**src/rtl/merge_2.sv**
```systemverilog
`default_nettype none
// ============================================================================
//  Module   : merge_2
//  Purpose  : Two-input Avalon-ST packet merge, round-robin per packet,
//             registered output, optional per-port packet statistics
//             (enabled by defining MERGE_2_STATS_EN).
//  Revision : 1.0
// ============================================================================
module merge_2 #(
  parameter int DWIDTH = 512,
  parameter int EWIDTH = 6
) (
  input  logic              clk,
  input  logic              rst,

  input  logic [DWIDTH-1:0] in0_data,
  input  logic              in0_valid,
  output logic              in0_ready,
  input  logic              in0_sop,
  input  logic              in0_eop,
  input  logic [EWIDTH-1:0] in0_empty,

  input  logic [DWIDTH-1:0] in1_data,
  input  logic              in1_valid,
  output logic              in1_ready,
  input  logic              in1_sop,
  input  logic              in1_eop,
  input  logic [EWIDTH-1:0] in1_empty,

  output logic [DWIDTH-1:0] out_data,
  output logic              out_valid,
  input  logic              out_ready,
  output logic              out_sop,
  output logic              out_eop,
  output logic [EWIDTH-1:0] out_empty,
  output logic              out_channel,
  input  logic              out_almost_full,

  output logic [31:0]       stats_in0_pkt,
  output logic [31:0]       stats_in1_pkt,
  output logic [31:0]       stats_out_pkt,
  output logic [31:0]       stats_drop
);

  localparam logic [1:0] S_IDLE  = 2'd0;
  localparam logic [1:0] S_LOCK0 = 2'd1;
  localparam logic [1:0] S_LOCK1 = 2'd2;

  logic [1:0] r_state;
  logic       r_last;

  logic w_adv;
  logic w_cand0, w_cand1;
  logic w_grant0, w_grant1;
  logic w_orphan0, w_orphan1;
  logic w_fwd0, w_fwd1;
  logic w_drop0, w_drop1;

  always_comb begin
    w_adv     = !out_valid || out_ready;
    w_cand0   = in0_valid && in0_sop && !out_almost_full;
    w_cand1   = in1_valid && in1_sop && !out_almost_full;
    // On a tie the port opposite the last-served one wins.
    w_grant0  = w_cand0 && (!w_cand1 || r_last);
    w_grant1  = w_cand1 && (!w_cand0 || !r_last);
    w_orphan0 = in0_valid && !in0_sop;
    w_orphan1 = in1_valid && !in1_sop;
  end

  always_comb begin
    in0_ready = 1'b0;
    in1_ready = 1'b0;
    if (!rst) begin
      case (r_state)
        S_IDLE: begin
          // Orphan drop ignores backpressure so stray beats never block a port.
          in0_ready = w_grant0 ? w_adv : w_orphan0;
          in1_ready = w_grant1 ? w_adv : w_orphan1;
        end
        S_LOCK0: in0_ready = w_adv;
        S_LOCK1: in1_ready = w_adv;
        default: begin
          in0_ready = 1'b0;
          in1_ready = 1'b0;
        end
      endcase
    end
  end

  always_comb begin
    w_fwd0  = in0_valid && in0_ready &&
              ((r_state == S_LOCK0) || ((r_state == S_IDLE) && in0_sop));
    w_fwd1  = in1_valid && in1_ready &&
              ((r_state == S_LOCK1) || ((r_state == S_IDLE) && in1_sop));
    w_drop0 = in0_valid && in0_ready && (r_state == S_IDLE) && !in0_sop;
    w_drop1 = in1_valid && in1_ready && (r_state == S_IDLE) && !in1_sop;
  end

  always_ff @(posedge clk) begin
    if (rst) begin
      r_state <= S_IDLE;
      r_last  <= 1'b1;
    end else begin
      case (r_state)
        S_IDLE: begin
          if (w_fwd0 && !in0_eop)
            r_state <= S_LOCK0;
          else if (w_fwd1 && !in1_eop)
            r_state <= S_LOCK1;
        end
        S_LOCK0: if (w_fwd0 && in0_eop) r_state <= S_IDLE;
        S_LOCK1: if (w_fwd1 && in1_eop) r_state <= S_IDLE;
        default: r_state <= S_IDLE;
      endcase

      if (w_fwd0 && in0_sop)
        r_last <= 1'b0;
      else if (w_fwd1 && in1_sop)
        r_last <= 1'b1;
    end
  end

  always_ff @(posedge clk) begin
    if (rst) begin
      out_valid   <= 1'b0;
      out_sop     <= 1'b0;
      out_eop     <= 1'b0;
      out_data    <= '0;
      out_empty   <= '0;
      out_channel <= 1'b0;
    end else if (w_adv) begin
      out_valid <= w_fwd0 || w_fwd1;
      if (w_fwd0) begin
        out_data    <= in0_data;
        out_sop     <= in0_sop;
        out_eop     <= in0_eop;
        out_empty   <= in0_empty;
        out_channel <= 1'b0;
      end else if (w_fwd1) begin
        out_data    <= in1_data;
        out_sop     <= in1_sop;
        out_eop     <= in1_eop;
        out_empty   <= in1_empty;
        out_channel <= 1'b1;
      end
    end
  end

`ifdef MERGE_2_STATS_EN
  logic [31:0] r_in0_pkt;
  logic [31:0] r_in1_pkt;
  logic [31:0] r_out_pkt;
  logic [31:0] r_drop;

  always_ff @(posedge clk) begin
    if (rst) begin
      r_in0_pkt <= '0;
      r_in1_pkt <= '0;
      r_out_pkt <= '0;
      r_drop    <= '0;
    end else begin
      if (w_fwd0 && in0_eop)
        r_in0_pkt <= r_in0_pkt + 32'd1;
      if (w_fwd1 && in1_eop)
        r_in1_pkt <= r_in1_pkt + 32'd1;
      if (out_valid && out_ready && out_eop)
        r_out_pkt <= r_out_pkt + 32'd1;
      r_drop <= r_drop + {31'd0, w_drop0} + {31'd0, w_drop1};
    end
  end

  assign stats_in0_pkt = r_in0_pkt;
  assign stats_in1_pkt = r_in1_pkt;
  assign stats_out_pkt = r_out_pkt;
  assign stats_drop    = r_drop;
`else
  logic w_unused_drop;
  assign w_unused_drop = w_drop0 ^ w_drop1;

  assign stats_in0_pkt = 32'd0;
  assign stats_in1_pkt = 32'd0;
  assign stats_out_pkt = 32'd0;
  assign stats_drop    = 32'd0;
`endif

endmodule
`default_nettype wire

```
**config.mk**
```make
export PLATFORM = ihp-sg13g2
export DESIGN_NAME = merge_2
export DESIGN_NICKNAME = d
export VERILOG_FILES = /design/src/rtl/merge_2.sv
export SDC_FILE = /design/constraint.sdc
export NUM_CORES = 1
export LEC_CHECK = 0
export BUFFER_PORTS_ARGS = -buffer_cell sg13g2_buf_2
export CAP_MARGIN = 10
export CORE_AREA = 20 20 557 560
export DETAILED_ROUTE_END_ITERATION = 10
export DIE_AREA = 0 0 577 580
export SLEW_MARGIN = 20
export SYNTH_ARGS = -nofsm -noshare
export SYNTH_HDL_FRONTEND = slang
export SYNTH_SLANG_ARGS = --single-unit
```
**constraint.sdc**
```tcl
create_clock -name clk -period 2.18 [get_ports clk]
set_clock_uncertainty 0.1 [all_clocks]
set_input_delay 0.218 -clock clk [delete_from_list [all_inputs] [get_ports clk]]
set_output_delay 0.218 -clock clk [all_outputs]
set_load 0.02 [all_outputs]
```
**ihp-sg13g2_excerpts/config.mk**
```make
# Some lines of ihp-sg13g2/config.mk
# The design's config.mk overrides what is set with ?=.
export DONT_USE_CELLS += \
sg13g2_lgcp_1 \
sg13g2_sighold \
sg13g2_slgcp_1 \
sg13g2_dfrbp_2
export IO_PLACER_V ?= Metal2
export IO_PLACER_H ?= Metal3
export MIN_ROUTING_LAYER    ?= Metal2
export MAX_ROUTING_LAYER    ?= Metal5
```
**ihp-sg13g2_excerpts/tech.lef**
```lef
# Some lines of ihp-sg13g2/lef/sg13g2_tech.lef
LAYER Metal1
  TYPE ROUTING ;
  DIRECTION HORIZONTAL ;
  PITCH 0.42 ;
  WIDTH 0.16 ;
END Metal1
LAYER Metal2
  TYPE ROUTING ;
  DIRECTION VERTICAL ;
  PITCH 0.48 ;
  WIDTH 0.20 ;
END Metal2
LAYER Metal3
  TYPE ROUTING ;
  DIRECTION HORIZONTAL ;
  PITCH 0.42 ;
  WIDTH 0.20 ;
END Metal3
LAYER Metal4
  TYPE ROUTING ;
  DIRECTION VERTICAL ;
  PITCH 0.48 ;
  WIDTH 0.20 ;
END Metal4
LAYER Metal5
  TYPE ROUTING ;
  DIRECTION HORIZONTAL ;
  PITCH 0.42 ;
  WIDTH 0.20 ;
END Metal5
# Some lines of ihp-sg13g2/lef/sg13g2_stdcell.lef
SITE CoreSite
  CLASS CORE ;
  SIZE 0.48 BY 3.78 ;
END CoreSite
```
**ihp-sg13g2_excerpts/setRC.tcl**
```tcl
# Some lines of ihp-sg13g2/setRC.tcl
# Resistance in kohm and capacitance in pF, per um of wire. Final timing uses extracted values instead.
set_layer_rc -layer Metal2 -resistance 2.53519E-03 -capacitance 1.69121E-04
set_layer_rc -layer Metal3 -resistance 1.54329E-03 -capacitance 1.82832E-04
set_layer_rc -layer Metal4 -resistance 6.31424E-04 -capacitance 1.66454E-04
set_layer_rc -layer Metal5 -resistance 6.84051E-04 -capacitance 8.57431E-05
set_wire_rc -signal -resistance 2.07259E-03 -capacitance 1.73072E-04
set_wire_rc -clock -resistance 2.48603E-03 -capacitance 1.44812E-04
```
**ihp-sg13g2_excerpts/cells.lib**
```liberty
/* Excerpt of the cell library that the flow read, with its values unchanged. Cells: for some kinds
   of gate, the type with the most instances after synthesis (run 1). Some cells of the worst setup
   path after layout (run 1) are included. Delay tables are given for some arcs of that path. Of an
   arc's conditions, only those that set its delay on the path are kept. Other cells, attributes and
   tables are omitted. */
/* ihp-sg13g2/lib/sg13g2_stdcell_typ_1p20V_25C.lib */
library (sg13g2_stdcell_typ_1p20V_25C) {
  delay_model : table_lookup;
  capacitive_load_unit (1,pf);
  leakage_power_unit : "1pW";
  time_unit : "1ns";
  voltage_unit : "1V";
  nom_temperature : 25;
  nom_voltage : 1.2;
  operating_conditions (sg13g2_stdcell_typ_1p20V_25C) {
    process : 1;
    temperature : 25;
    voltage : 1.2;
  }
  lu_table_template (TIMING_DELAY_7x7ds1) {
    variable_1 : input_net_transition;
    variable_2 : total_output_net_capacitance;
  }
  cell (sg13g2_a21oi_2) {
    area : 14.5152;
    cell_leakage_power : 228.946;
    pin (Y) {
      direction : "output";
      function : "!((A1*A2)+B1)";
      max_capacitance : 0.6;
    }
    pin (A1) {
      direction : "input";
      capacitance : 0.00581304;
    }
    pin (A2) {
      direction : "input";
      capacitance : 0.00608028;
    }
    pin (B1) {
      direction : "input";
      capacitance : 0.00564011;
    }
  }
  cell (sg13g2_buf_1) {
    area : 7.2576;
    cell_leakage_power : 110.317;
    pin (X) {
      direction : "output";
      function : "A";
      max_capacitance : 0.3;
    }
    pin (A) {
      direction : "input";
      capacitance : 0.00226339;
    }
  }
  cell (sg13g2_dfrbpq_1) {
    area : 48.9888;
    cell_leakage_power : 510.516;
    pin (Q) {
      direction : "output";
      function : "IQ";
      max_capacitance : 0.3;
    }
    pin (CLK) {
      direction : "input";
      capacitance : 0.00276968;
    }
    pin (D) {
      direction : "input";
      capacitance : 0.00141962;
    }
    pin (RESET_B) {
      direction : "input";
      capacitance : 0.00508666;
    }
    ff (IQ,IQN) {
      clear : "RESET_B'";
      clocked_on : "CLK";
      next_state : "D";
    }
  }
  cell (sg13g2_dlygate4sd3_1) {
    area : 16.3296;
    pin (X) {
      direction : "output";
      function : "A";
      max_capacitance : 0.3;
      timing () {
        related_pin : "A";
        timing_sense : positive_unate;
        timing_type : combinational;
        cell_rise (TIMING_DELAY_7x7ds1) {
          index_1 ("0.0186, 0.0966, 0.174, 0.3294, 0.6408, 1.263, 2.5074");
          index_2 ("0.001, 0.0234, 0.039, 0.0648, 0.108, 0.18, 0.3");
          values ( \
            "0.345051, 0.422955, 0.467798, 0.540285, 0.660611, 0.859992, 1.19218", \
            "0.385669, 0.463611, 0.508373, 0.581009, 0.70106, 0.900757, 1.23277", \
            "0.415674, 0.493533, 0.53849, 0.610883, 0.731079, 0.930462, 1.26296", \
            "0.461351, 0.539393, 0.584227, 0.656789, 0.776793, 0.976513, 1.30874", \
            "0.528205, 0.60632, 0.651133, 0.723748, 0.843957, 1.04332, 1.37549", \
            "0.623385, 0.701443, 0.746487, 0.818748, 0.938895, 1.13876, 1.4709", \
            "0.743936, 0.822147, 0.867085, 0.939523, 1.05976, 1.25922, 1.59155" \
          );
        }
      }
    }
    pin (A) {
      direction : "input";
      capacitance : 0.00150175;
    }
  }
  cell (sg13g2_inv_1) {
    area : 5.4432;
    pin (Y) {
      direction : "output";
      function : "!(A)";
      max_capacitance : 0.3;
      timing () {
        related_pin : "A";
        timing_sense : negative_unate;
        timing_type : combinational;
        cell_rise (TIMING_DELAY_7x7ds1) {
          index_1 ("0.0186, 0.0966, 0.174, 0.3294, 0.6408, 1.263, 2.5074");
          index_2 ("0.001, 0.0234, 0.039, 0.0648, 0.108, 0.18, 0.3");
          values ( \
            "0.0205647, 0.0848969, 0.128137, 0.199515, 0.318905, 0.518173, 0.849492", \
            "0.0398334, 0.127379, 0.172342, 0.243951, 0.363448, 0.563548, 0.894211", \
            "0.0494593, 0.16103, 0.211237, 0.285953, 0.405855, 0.604919, 0.93662", \
            "0.06145, 0.213087, 0.276414, 0.363301, 0.491278, 0.693125, 1.02497", \
            "0.0755205, 0.288689, 0.374069, 0.487653, 0.64212, 0.86334, 1.20383", \
            "0.0904964, 0.386189, 0.508826, 0.663145, 0.869187, 1.1435, 1.52963", \
            "0.103076, 0.507299, 0.680755, 0.904929, 1.19043, 1.56201, 2.05537" \
          );
        }
      }
    }
    pin (A) {
      direction : "input";
      capacitance : 0.00286745;
    }
  }
  cell (sg13g2_nand2_2) {
    area : 10.8864;
    cell_leakage_power : 160.595;
    pin (Y) {
      direction : "output";
      function : "!(A*B)";
      max_capacitance : 0.6;
    }
    pin (A) {
      direction : "input";
      capacitance : 0.00559162;
    }
    pin (B) {
      direction : "input";
      capacitance : 0.00571313;
    }
  }
  cell (sg13g2_o21ai_1) {
    area : 9.072;
    cell_leakage_power : 126.64;
    pin (Y) {
      direction : "output";
      function : "!((A1+A2)*B1)";
      max_capacitance : 0.3;
      timing () {
        related_pin : "B1";
        timing_sense : negative_unate;
        timing_type : combinational;
        when : "(!A1 * A2)";
        cell_fall (TIMING_DELAY_7x7ds1) {
          index_1 ("0.0186, 0.0966, 0.174, 0.3294, 0.6408, 1.263, 2.5074");
          index_2 ("0.001, 0.0234, 0.039, 0.0648, 0.108, 0.18, 0.3");
          values ( \
            "0.0305325, 0.125421, 0.189685, 0.295857, 0.473533, 0.769475, 1.2627", \
            "0.0513187, 0.164905, 0.230136, 0.336448, 0.514298, 0.81075, 1.30396", \
            "0.0623565, 0.198658, 0.268314, 0.376429, 0.554242, 0.850408, 1.34397", \
            "0.0764785, 0.250706, 0.332275, 0.450627, 0.633447, 0.929889, 1.42266", \
            "0.0946925, 0.325776, 0.429484, 0.57201, 0.778373, 1.08925, 1.58432", \
            "0.116567, 0.429012, 0.565673, 0.750947, 1.00547, 1.36629, 1.89842", \
            "0.139551, 0.558188, 0.747135, 0.995308, 1.33004, 1.78661, 2.42144" \
          );
        }
      }
    }
    pin (A1) {
      direction : "input";
      capacitance : 0.00337155;
    }
    pin (A2) {
      direction : "input";
      capacitance : 0.0033406;
    }
    pin (B1) {
      direction : "input";
      capacitance : 0.00320963;
    }
  }
}
```
# Use of the excerpt's cells after synthesis (run 1)
# synth_cells_by_type
cell_type,count,total_area_um2
a21oi_2,979,14210.4
dfrbpq_1,525,25719.1
o21ai_1,522,4735.6
nand2_2,480,5225.5
buf_1,184,1335.4
inv_1,5,27.2
types not in the excerpt (25),381,8565.6
total,3076,59818.8

# Worst setup path after layout (run 1), arc by arc
# Extracted parasitics: loads include the wires, and delays are computed at the effective capacitance, not at the whole load.
# layout_path_start
path_type,input to register
port_arrival_ns,0.2180
# layout_arcs
cell_type,arc,edges,wire_delay_in_ns,input_slew_ns,fanout,output_load_pF,cell_delay_ns,t_out_ns
dlygate4sd3_1,A -> X,fall -> fall,0.0000,0.0001,1,0.0041,0.3595,0.5775
buf_2,A -> X,fall -> fall,0.0000,0.0399,3,0.0561,0.1414,0.7190
buf_4,A -> X,fall -> fall,0.0040,0.0952,6,0.0330,0.1215,0.8444
inv_1,A -> Y,fall -> rise,0.0005,0.0404,3,0.0159,0.0730,0.9180
buf_8,A -> X,rise -> rise,0.0001,0.0739,7,0.1408,0.1340,1.0522
buf_2,A -> X,rise -> rise,0.0051,0.0835,8,0.0583,0.1727,1.2300
buf_1,A -> X,rise -> rise,0.0011,0.1250,6,0.0243,0.1595,1.3906
buf_1,A -> X,rise -> rise,0.0004,0.1057,6,0.0277,0.1637,1.5547
buf_1,A -> X,rise -> rise,0.0003,0.1192,6,0.0324,0.1805,1.7354
o21ai_1,B1 -> Y,rise -> fall,0.0005,0.1379,1,0.0225,0.1773,1.9132
a21oi_2,B1 -> Y,fall -> rise,0.0007,0.1590,1,0.0062,0.0966,2.0104
dlygate4sd3_1,A -> X,rise -> rise,0.0001,0.0731,1,0.0061,0.3912,2.4017
# layout_capture
t_arrival_ns,2.4017
t_required_ns,2.3121
path_slack_ns,-0.0897

==> impl_metrics.yaml, run 1 <==
placement:
  io_buffers: 1569
  placed_cells: 5407
  dp_hpwl_um: 241000
  gp_congestion: 0.714
timing:
  finalHoldViolations: 0
  period_share_pct: 104
  max_slew_margin_pct: 84.8
  period_needed_ns: 2.27
  slew_violations: 0
  grt_setup_unrepaired: "false"
  tns_ns: -2.21
  timing.fmax_ghz: 0.441
  hold_slack_ns: 0.105
  fin_ws_ns: -0.0897
  finalSetupViolations: 102
  drv_fanout: 1
  worstMarginPinSlew_ns: 0.381
logic_synthesis:
  synth_cell_type_count: 31
  ys_top_cells_by_area: "dfrbpq_1 43%, a21oi_2 24%, buf_16 8.8%"
  synth-warning-count: 1
  yosysTopAreaCell: "dfrbpq_1"
  syn_inst: 3076
  synth.top_cell.area_share_pct: 43.0
  synth-seq-cells: 525
  seq_area_frac_synth_pct: 43.0
  netlist_area_mm2: 0.0598
  syn_avg_cell_area_um2: 19.4
  dominantRegCellSynth: "dfrbpq_1"
power_and_ir_drop:
  total_power_mw: 29.0
  ir_drop_mv: 12.0
  internal-power_mw: 22.7
  comb_power_share_pct: 17.1
  seqPwrFrac_pct: 48.5
  power_switching_share_pct: 21.8
  p_per_area_mw_per_mm2: 300
  power_switching_mw: 6.32
  clkPwrFrac_pct: 34.4
  p_leak_nw: 12900
floorplan:
  coreArea_mm2: 0.288
  dieWidth_um: 577
  die_y_um: 580
  rows: 142
  die_area_mm2: 0.335
  num_tap_cells: 0
  initial_core_util_pct: 20.8
  pin_count: 1698
global_route:
  grt_overflow: 0
  grt_max_degree: 17
  grt_pass1_wl_um: 384000
  antenna_found_initial: 7
  grt_pass1_vias: 38000
  grtUsageTotal_pct: 10.8
clock_network:
  clock_latency_ns: 0.35
  numCtsBuffers: 83
  clock-root-buffer: "buf_16"
  path_clk_slew_ns: 0.03
  h-tree-depth: 4
  cts_tree: "done"
  clockBufferDepth: 3
  cts.sinks: 525
routing:
  dr.first_iter.drc_count: 2994
  antenna_left: 0
  num_vias: 37300
  wl_per_cell_um: 44.7
  remaining_drc_errors: 0
  via_per_inst: 5.70
  drt_wl_total_um: 293000
  firstDrtPassIters: 5
worst_setup_path:
  worstSetupPathType: "in -> reg"
  cp_data_arrival_time_ns: 2.40
  slowest_stage: "dlygate4sd3_1"
  endpoint_kind: "register"
  cp_common_cell: "buf_1"
  required_ns: 2.31
  cp_max_fo: 8
  cpPeakStageDelay_ns: 0.39
  crit_chain: "dlygate4sd3_1 -> buf_2 -> buf_4 -> inv_1 -> buf_8 -> buf_2 -> buf_1 -> buf_1 -> buf_1 -> o21ai_1 -> a21oi_2 -> dlygate4sd3_1"
  crit_path_start_kind: "input port"
status:
  violations: "fanout limit, setup timing"
  status: "complete, but fails checks"
worst_hold_path:
  min-delay-path-class: "in -> reg"
cells_and_area:
  final_cell_mix: "1676 x buf_2, 1044 x dlygate4sd3_1, 979 x a21oi_2"
  drive_gt1_share_pct: 50.6
  finish.utilization_pct: 33.6
  final_nets: 7584
  stdcell_count: 6553
  area_growth_pct: 61.8
  fill_cells: 18100
  layout_commonest_cell: "buf_2"
job:
  maxCapViolations: 0
==> final timing paths <==
check | slack, ns | start | to | cells after the start
min reg2reg | 0.24 | out_data[461] | out_data[461] | 2
max | -0.09 | rst | out_data[68] | 12
min | 0.10 | in1_valid | r_state[1] | 4
max reg2reg | 0.10 | r_last | out_data[441] | 10
==> kinds of logic (layout without fill, tap and decap cells) <==
logic type | count (synthesis) | in the layout | share of synthesized area (%)
AOI/OAI and AO/OA | 1568 | 1568 | 32.7
and+or+nand+nor | 548 | 548 | 9.69
DFF | 525 | 525 | 43.0
buffers and inverters | 433 | 3257 | 14.6
other | 2 | 655 | 0.0243
==> layer usage <==
layer,track usage (%),vias up,wire (µm)
Metal5,0.160,-,1600
Metal3,17.0,1781,127000
Metal4,1.02,75,16600
Metal1,-,17300,-
Metal2,25.9,18100,148000
==> sequential cells by signal, summed over array words and instances (netlist names) <==
signal	count
r_state	2
out_empty	6
out_eop	1
out_data	512
out_valid	1
out_channel	1
out_sop	1
r_last	1
==> per-stage QoR <==
stage	setup slack [ns]	instance area, µm²
global placement	0.167	75200
finish	-0.0897	96800
CTS	0.0194	96600
global route	0.00441	96800
detailed placement	0.126	75200
floorplan	0.880	64500
==> layout make-up <==
| class | instances | area [µm²] | share of cell area, % |
|---|---|---|---|
| Timing Repair Buffer | 3154 | 36500 | 37.7 |
| Sequential cell | 525 | 25700 | 26.6 |
| Multi-Input combinational cell | 2116 | 25400 | 26.2 |
| Tie cell | 653 | 4740 | 4.90 |
| Clock buffer | 98 | 4420 | 4.57 |
| Inverter | 5 | 27.2 | 0.0281 |
| Antenna cell | 2 | 10.9 | 0.0112 |
==> worst max-delay path: cells and delay by family <==
family          cells  cell delay (ns)
buf+inv            10             1.88
compound gates      2             0.28
==> power by group through the flow <==
stage / Clock, mW / Combinational (mW) / Sequential [mW]
2_1_floorplan: 0 / 1.64 / 14.4
3_3_place_gp: 0 / 3.59 / 14.2
3_5_place_dp: 0 / 3.60 / 14.2
4_1_cts: 9.97 / 4.83 / 14.1
5_1_grt: 10.4 / 5.24 / 14.1
6_report: 9.96 / 4.96 / 14.1
==> what timing repair did <==
item / in CTS / in global routing
gates resized for setup: 0 / 32
hold buffers: 1044 / 0
setup endpoints to repair: 0 / 246
endpoints found under the hold margin: 525 / 0
setup buffers: 0 / 2
==> cells in the mapped netlist, drive strengths merged, types with 2 or more instances <==
cell	instances
a22oi	4
and3	4
nand3	4
nand3b	2
o21ai	522
a21o	2
nand2b	2
nor2b	2
dfrbpq	525
nand2	520
a21oi	1039
nor2	7
and2	3
inv	5
buf	428
No activity file was read; power rests on OpenSTA's default activity.
==> inputs of run 2 (changes only) <==
Settings changed: MAX_ROUTING_LAYER set to Metal4.
==> run 2 against run 1 <==
  * The run still ends with fanout limit, setup timing unresolved
  * Register-to-register slack about the same
  * Routed wire length about the same
  * Clock power about the same
  * Critical path type unchanged
  * Largest cell class unchanged
==> impl_metrics.yaml, run 2 (synthesis results as in run 1) <==
power_and_ir_drop:
  p_per_area_mw_per_mm2: 300
  power_switching_mw: 6.32
  comb_power_share_pct: 17.1
  ir_drop_mv: 12.1
  seqPwrFrac_pct: 48.5
  p_leak_nw: 12900
  power_switching_share_pct: 21.8
  clkPwrFrac_pct: 34.4
  internal-power_mw: 22.7
floorplan:
  dieWidth_um: 577
  die_y_um: 580
  initial_core_util_pct: 20.8
  num_tap_cells: 0
  die_area_mm2: 0.335
  coreArea_mm2: 0.288
  rows: 142
  pin_count: 1698
status:
  violations: "fanout limit, setup timing"
  status: "complete, but fails checks"
timing:
  hold_slack_ns: 0.147
  max_slew_margin_pct: 84.8
  finalSetupViolations: 61
  period_share_pct: 103
  period_needed_ns: 2.24
  timing.fmax_ghz: 0.446
  fin_ws_ns: -0.0633
  worstMarginPinSlew_ns: 0.380
  tns_ns: -1.15
  finalHoldViolations: 0
  grt_setup_unrepaired: "true"
  slew_violations: 0
  drv_fanout: 1
cells_and_area:
  stdcell_count: 6558
  regMostFlops: "out_data"
  final_nets: 7584
  finish.utilization_pct: 33.6
  area_growth_pct: 61.8
  layout_commonest_cell: "buf_2"
  fill_cells: 18100
  top_regs: "out_data: 512 flops, out_empty: 6 flops, r_state: 2 flops"
  final_cell_mix: "1672 x buf_2, 1045 x dlygate4sd3_1, 979 x a21oi_2"
  largest_register_ffs: 512
  drive_gt1_share_pct: 50.5
clock_network:
  cts_tree: "done"
  cts.sinks: 525
  clock-root-buffer: "buf_16"
  clockBufferDepth: 3
  path_clk_slew_ns: 0.03
  clock_latency_ns: 0.35
  numCtsBuffers: 83
  h-tree-depth: 4
worst_setup_path:
  crit_chain: "dlygate4sd3_1 -> buf_4 -> buf_4 -> nor2_2 -> and3_1 -> a21oi_2 -> buf_8 -> buf_16 -> buf_2 -> buf_1 -> o21ai_1 -> a21oi_2 -> dlygate4sd3_1"
  cp_max_fo: 8
  worstSetupPathType: "in -> reg"
  cp_data_arrival_time_ns: 2.38
  required_ns: 2.32
  slowest_stage: "dlygate4sd3_1"
  cpPeakStageDelay_ns: 0.40
  endpoint_kind: "register"
  crit_path_start_kind: "input port"
placement:
  dp_hpwl_um: 241000
  io_buffers: 1569
  placed_cells: 5407
  gp_congestion: 0.904
global_route:
  grtUsageTotal_pct: 14.9
  antenna_found_initial: 7
  grt_overflow: 0
  grt_pass1_wl_um: 387000
  grt_pass1_vias: 38500
  grt_max_degree: 17
routing:
  dr.first_iter.drc_count: 3002
  remaining_drc_errors: 0
  drt_wl_total_um: 293000
  antenna_left: 0
  via_per_inst: 5.71
  wl_per_cell_um: 44.7
  num_vias: 37400
  firstDrtPassIters: 5
job:
  maxCapViolations: 0
worst_hold_path:
  min-delay-path-class: "in -> reg"
## run 2: cell types whose count changed in the layout (fill, tap and decap cells not counted)
cell / change
a21o_1: +1
buf_4: -4
antennanp: +5
dlygate4sd3_1: +1
buf_2: -4
buf_1: +7
a21o_2: -1
## run 2: layout make-up
type                       count  area (µm²)  share of cell area, %
multi-input combinational   2116       25400                   26.2
tie                          653        4740                   4.90
sequential                   525       25700                   26.6
inverter                       5        27.2                 0.0281
timing repair buffer        3154       36500                   37.7
antenna                        7        38.1                 0.0394
clock buffer                  98        4420                   4.57
## run 2: path summary, 6_finish.rpt
kind | endpoint | start | cells past startpoint | slack, ns
max | out_data[342] | rst | 13 | -0.06
min | r_last | in0_sop | 5 | 0.15
max reg2reg | out_data[342] | out_valid | 11 | 0.11
min reg2reg | out_data[461] | out_data[461] | 2 | 0.24
## run 2: what timing repair did
item,in CTS,in global routing
setup buffers,0,1
endpoints found under the hold margin,525,1
hold buffers,1044,1
setup endpoints to repair,0,246
resized for setup,0,20
## run 2: metal layers
layer   track usage [%]  wire (µm)
Metal4            0.849      16200
Metal3             17.2     129000
Metal2             26.1     148000
Metal5                -          0
## run 2: stage by stage
stage               power [mW]  instance area (µm²)  setup WS (ns)
floorplan                 16.0                64500          0.880
global placement          17.7                75200          0.167
detailed placement        17.8                75200          0.126
CTS                       28.9                96600         0.0194
global route              29.7                96800        -0.0387
finish                    29.0                96800        -0.0633
## run 2: critical path: cells and delay by family
| family | cells | cell delay (ns) |
|---|---|---|
| buffers and inverters | 8 | 1.43 |
| AOI/OAI and AO/OA | 3 | 0.48 |
| and+or+nand+nor | 2 | 0.24 |
## run 2: power groups by stage
stage | clock [mW] | sequential [mW] | combinational [mW]
floorplan | 0 | 14.4 | 1.64
global placement | 0 | 14.2 | 3.59
detailed placement | 0 | 14.2 | 3.60
CTS | 9.97 | 14.1 | 4.83
global route | 10.4 | 14.1 | 5.24
finish | 9.97 | 14.1 | 4.95
==> inputs of run 3 (changes only) <==
Settings changed: PLACE_DENSITY set to 0.4.
==> run 3 against run 2 <==
  * The run still ends with fanout limit, setup timing unresolved
  * Register-to-register slack better by 0.02 ns
  * Worst setup slack better by 0.0075 ns
  * Cell count is 0.58% lower
  * Critical endpoint is now out_data[59]
==> impl_metrics.yaml, run 3 (synthesis results as in run 1) <==
cells_and_area:
  area_growth_pct: 61.0
  largest_register_ffs: 512
  layout_commonest_cell: "buf_2"
  final_cell_mix: "1700 x buf_2, 1046 x dlygate4sd3_1, 979 x a21oi_2"
  fill_cells: 19100
  design_area_mm2: 0.0963
  drive_gt1_share_pct: 51.0
  regMostFlops: "out_data"
  final_nets: 7551
  top_regs: "out_data: 512 flops, out_empty: 6 flops, r_state: 2 flops"
  stdcell_count: 6520
routing:
  remaining_drc_errors: 0
  wl_per_cell_um: 44.1
  firstDrtPassIters: 5
  num_vias: 34500
  drt_wl_total_um: 288000
  via_per_inst: 5.30
  antenna_left: 0
  dr.first_iter.drc_count: 1885
floorplan:
  die_area_mm2: 0.335
  coreArea_mm2: 0.288
  dieWidth_um: 577
  rows: 142
  die_y_um: 580
  initial_core_util_pct: 20.8
  pin_count: 1698
  num_tap_cells: 0
global_route:
  antenna_found_initial: 3
  grtUsageTotal_pct: 14.7
  grt_pass1_vias: 38100
  grt_pass1_wl_um: 380000
  grt_max_degree: 17
  grt_overflow: 0
clock_network:
  h-tree-depth: 4
  cts_tree: "done"
  path_clk_slew_ns: 0.03
  cts.sinks: 525
  numCtsBuffers: 83
  clock-root-buffer: "buf_16"
  clock_latency_ns: 0.36
  clockBufferDepth: 3
job:
  maxCapViolations: 0
worst_setup_path:
  r2r_slack_ns: 0.13
  endpoint_kind: "register"
  slowest_stage: "dlygate4sd3_1"
  cp_common_cell: "buf_2"
  worstSetupPathType: "in -> reg"
  cp_max_fo: 8
  crit_chain: "dlygate4sd3_1 -> buf_2 -> nand3b_1 -> o21ai_1 -> buf_2 -> and2_2 -> buf_8 -> buf_2 -> buf_2 -> buf_1 -> nand2_2 -> a21oi_2 -> dlygate4sd3_1"
  cpPeakStageDelay_ns: 0.37
  cp_data_arrival_time_ns: 2.39
  required_ns: 2.34
  crit_path_start_kind: "input port"
power_and_ir_drop:
  p_leak_nw: 12700
  p_per_area_mw_per_mm2: 301
  internal-power_mw: 22.6
  power_switching_mw: 6.30
  comb_power_share_pct: 16.6
  power_switching_share_pct: 21.8
  ir_drop_mv: 5.89
  clkPwrFrac_pct: 34.9
  total_power_mw: 29.0
  seqPwrFrac_pct: 48.5
status:
  violations: "fanout limit, setup timing"
  status: "complete, but fails checks"
timing:
  slew_violations: 0
  period_needed_ns: 2.24
  hold_slack_ns: 0.142
  max_slew_margin_pct: 87.4
  drv_fanout: 1
  fin_ws_ns: -0.0558
  worstMarginPinSlew_ns: 0.317
  finalSetupViolations: 27
  period_share_pct: 103
  timing.fmax_ghz: 0.447
  finalHoldViolations: 0
worst_hold_path:
  min-delay-path-class: "in -> reg"
placement:
  dp_hpwl_um: 246000
  io_buffers: 1569
  placed_cells: 5366
  placed_cell_area_mm2: 0.0747
  gp_congestion: 0.901
run 3: changes by cell type in the layout (fill, tap and decap cells not counted), sizes merged:
cell | before | now
buf | 2207 | 2173
dlygate4sd3 | 1045 | 1046
antennanp | 7 | 2
run 3: per-layer routing:
metal   track usage (%)  routed length, µm  vias up
Metal1                -                  -    17200
Metal2             25.0             149000    16700
Metal3             18.0             133000      548
Metal4            0.382               5690        0
Metal5                -                  0        -
run 3: area by class of cell:
type                            instances  area, µm²  share of cell area (%)
Antenna cell                            2       10.9                  0.0113
Clock buffer                           98       4420                    4.59
Inverter                                5       27.2                  0.0283
Multi-Input combinational cell       2116      25400                    26.4
Sequential cell                       525      25700                    26.7
Tie cell                              653       4740                    4.92
Timing Repair Buffer                 3121      36000                    37.4
run 3: final timing paths:
path,start,endpoint,depth (start not counted)
hold / removal,in0_data[454],out_data[454],3
hold reg to reg,out_channel,out_channel,2
setup reg to reg,r_state[0],out_data[59],10
setup / recovery,in1_sop,out_data[59],13
run 3: repair_timing:
item | in CTS | in global routing
resized for setup | 0 | 23
endpoints found under the setup margin | 0 | 393
setup buffers | 0 | 8
hold buffers | 1046 | 0
hold endpoints to repair | 525 | 0
run 3: stage by stage:
stage	TNS (ns)	setup WS [ns]	utilization, %
finish	-0.487	-0.0558	33.4
global route	-0.0142	-0.00609	33.4
CTS	0	0.00541	33.4
detailed placement	0	0.155	25.9
global placement	0	0.185	25.9
floorplan	0	0.880	-
run 3: critical path, delay by kind of cell:
family / cells / cell delay (ns)
AOI/OAI and AO/OA: 2 / 0.18
buffers and inverters: 8 / 1.58
and+or+nand+nor: 3 / 0.40
run 3: power by group through the flow:
stage | Clock (mW) | Sequential, mW | Combinational [mW]
after floorplan | 0 | 14.4 | 1.64
after global placement | 0 | 14.2 | 3.54
after detailed placement | 0 | 14.2 | 3.52
after CTS | 10.2 | 14.1 | 4.77
after global routing | 10.6 | 14.1 | 5.13
final | 10.1 | 14.0 | 4.81
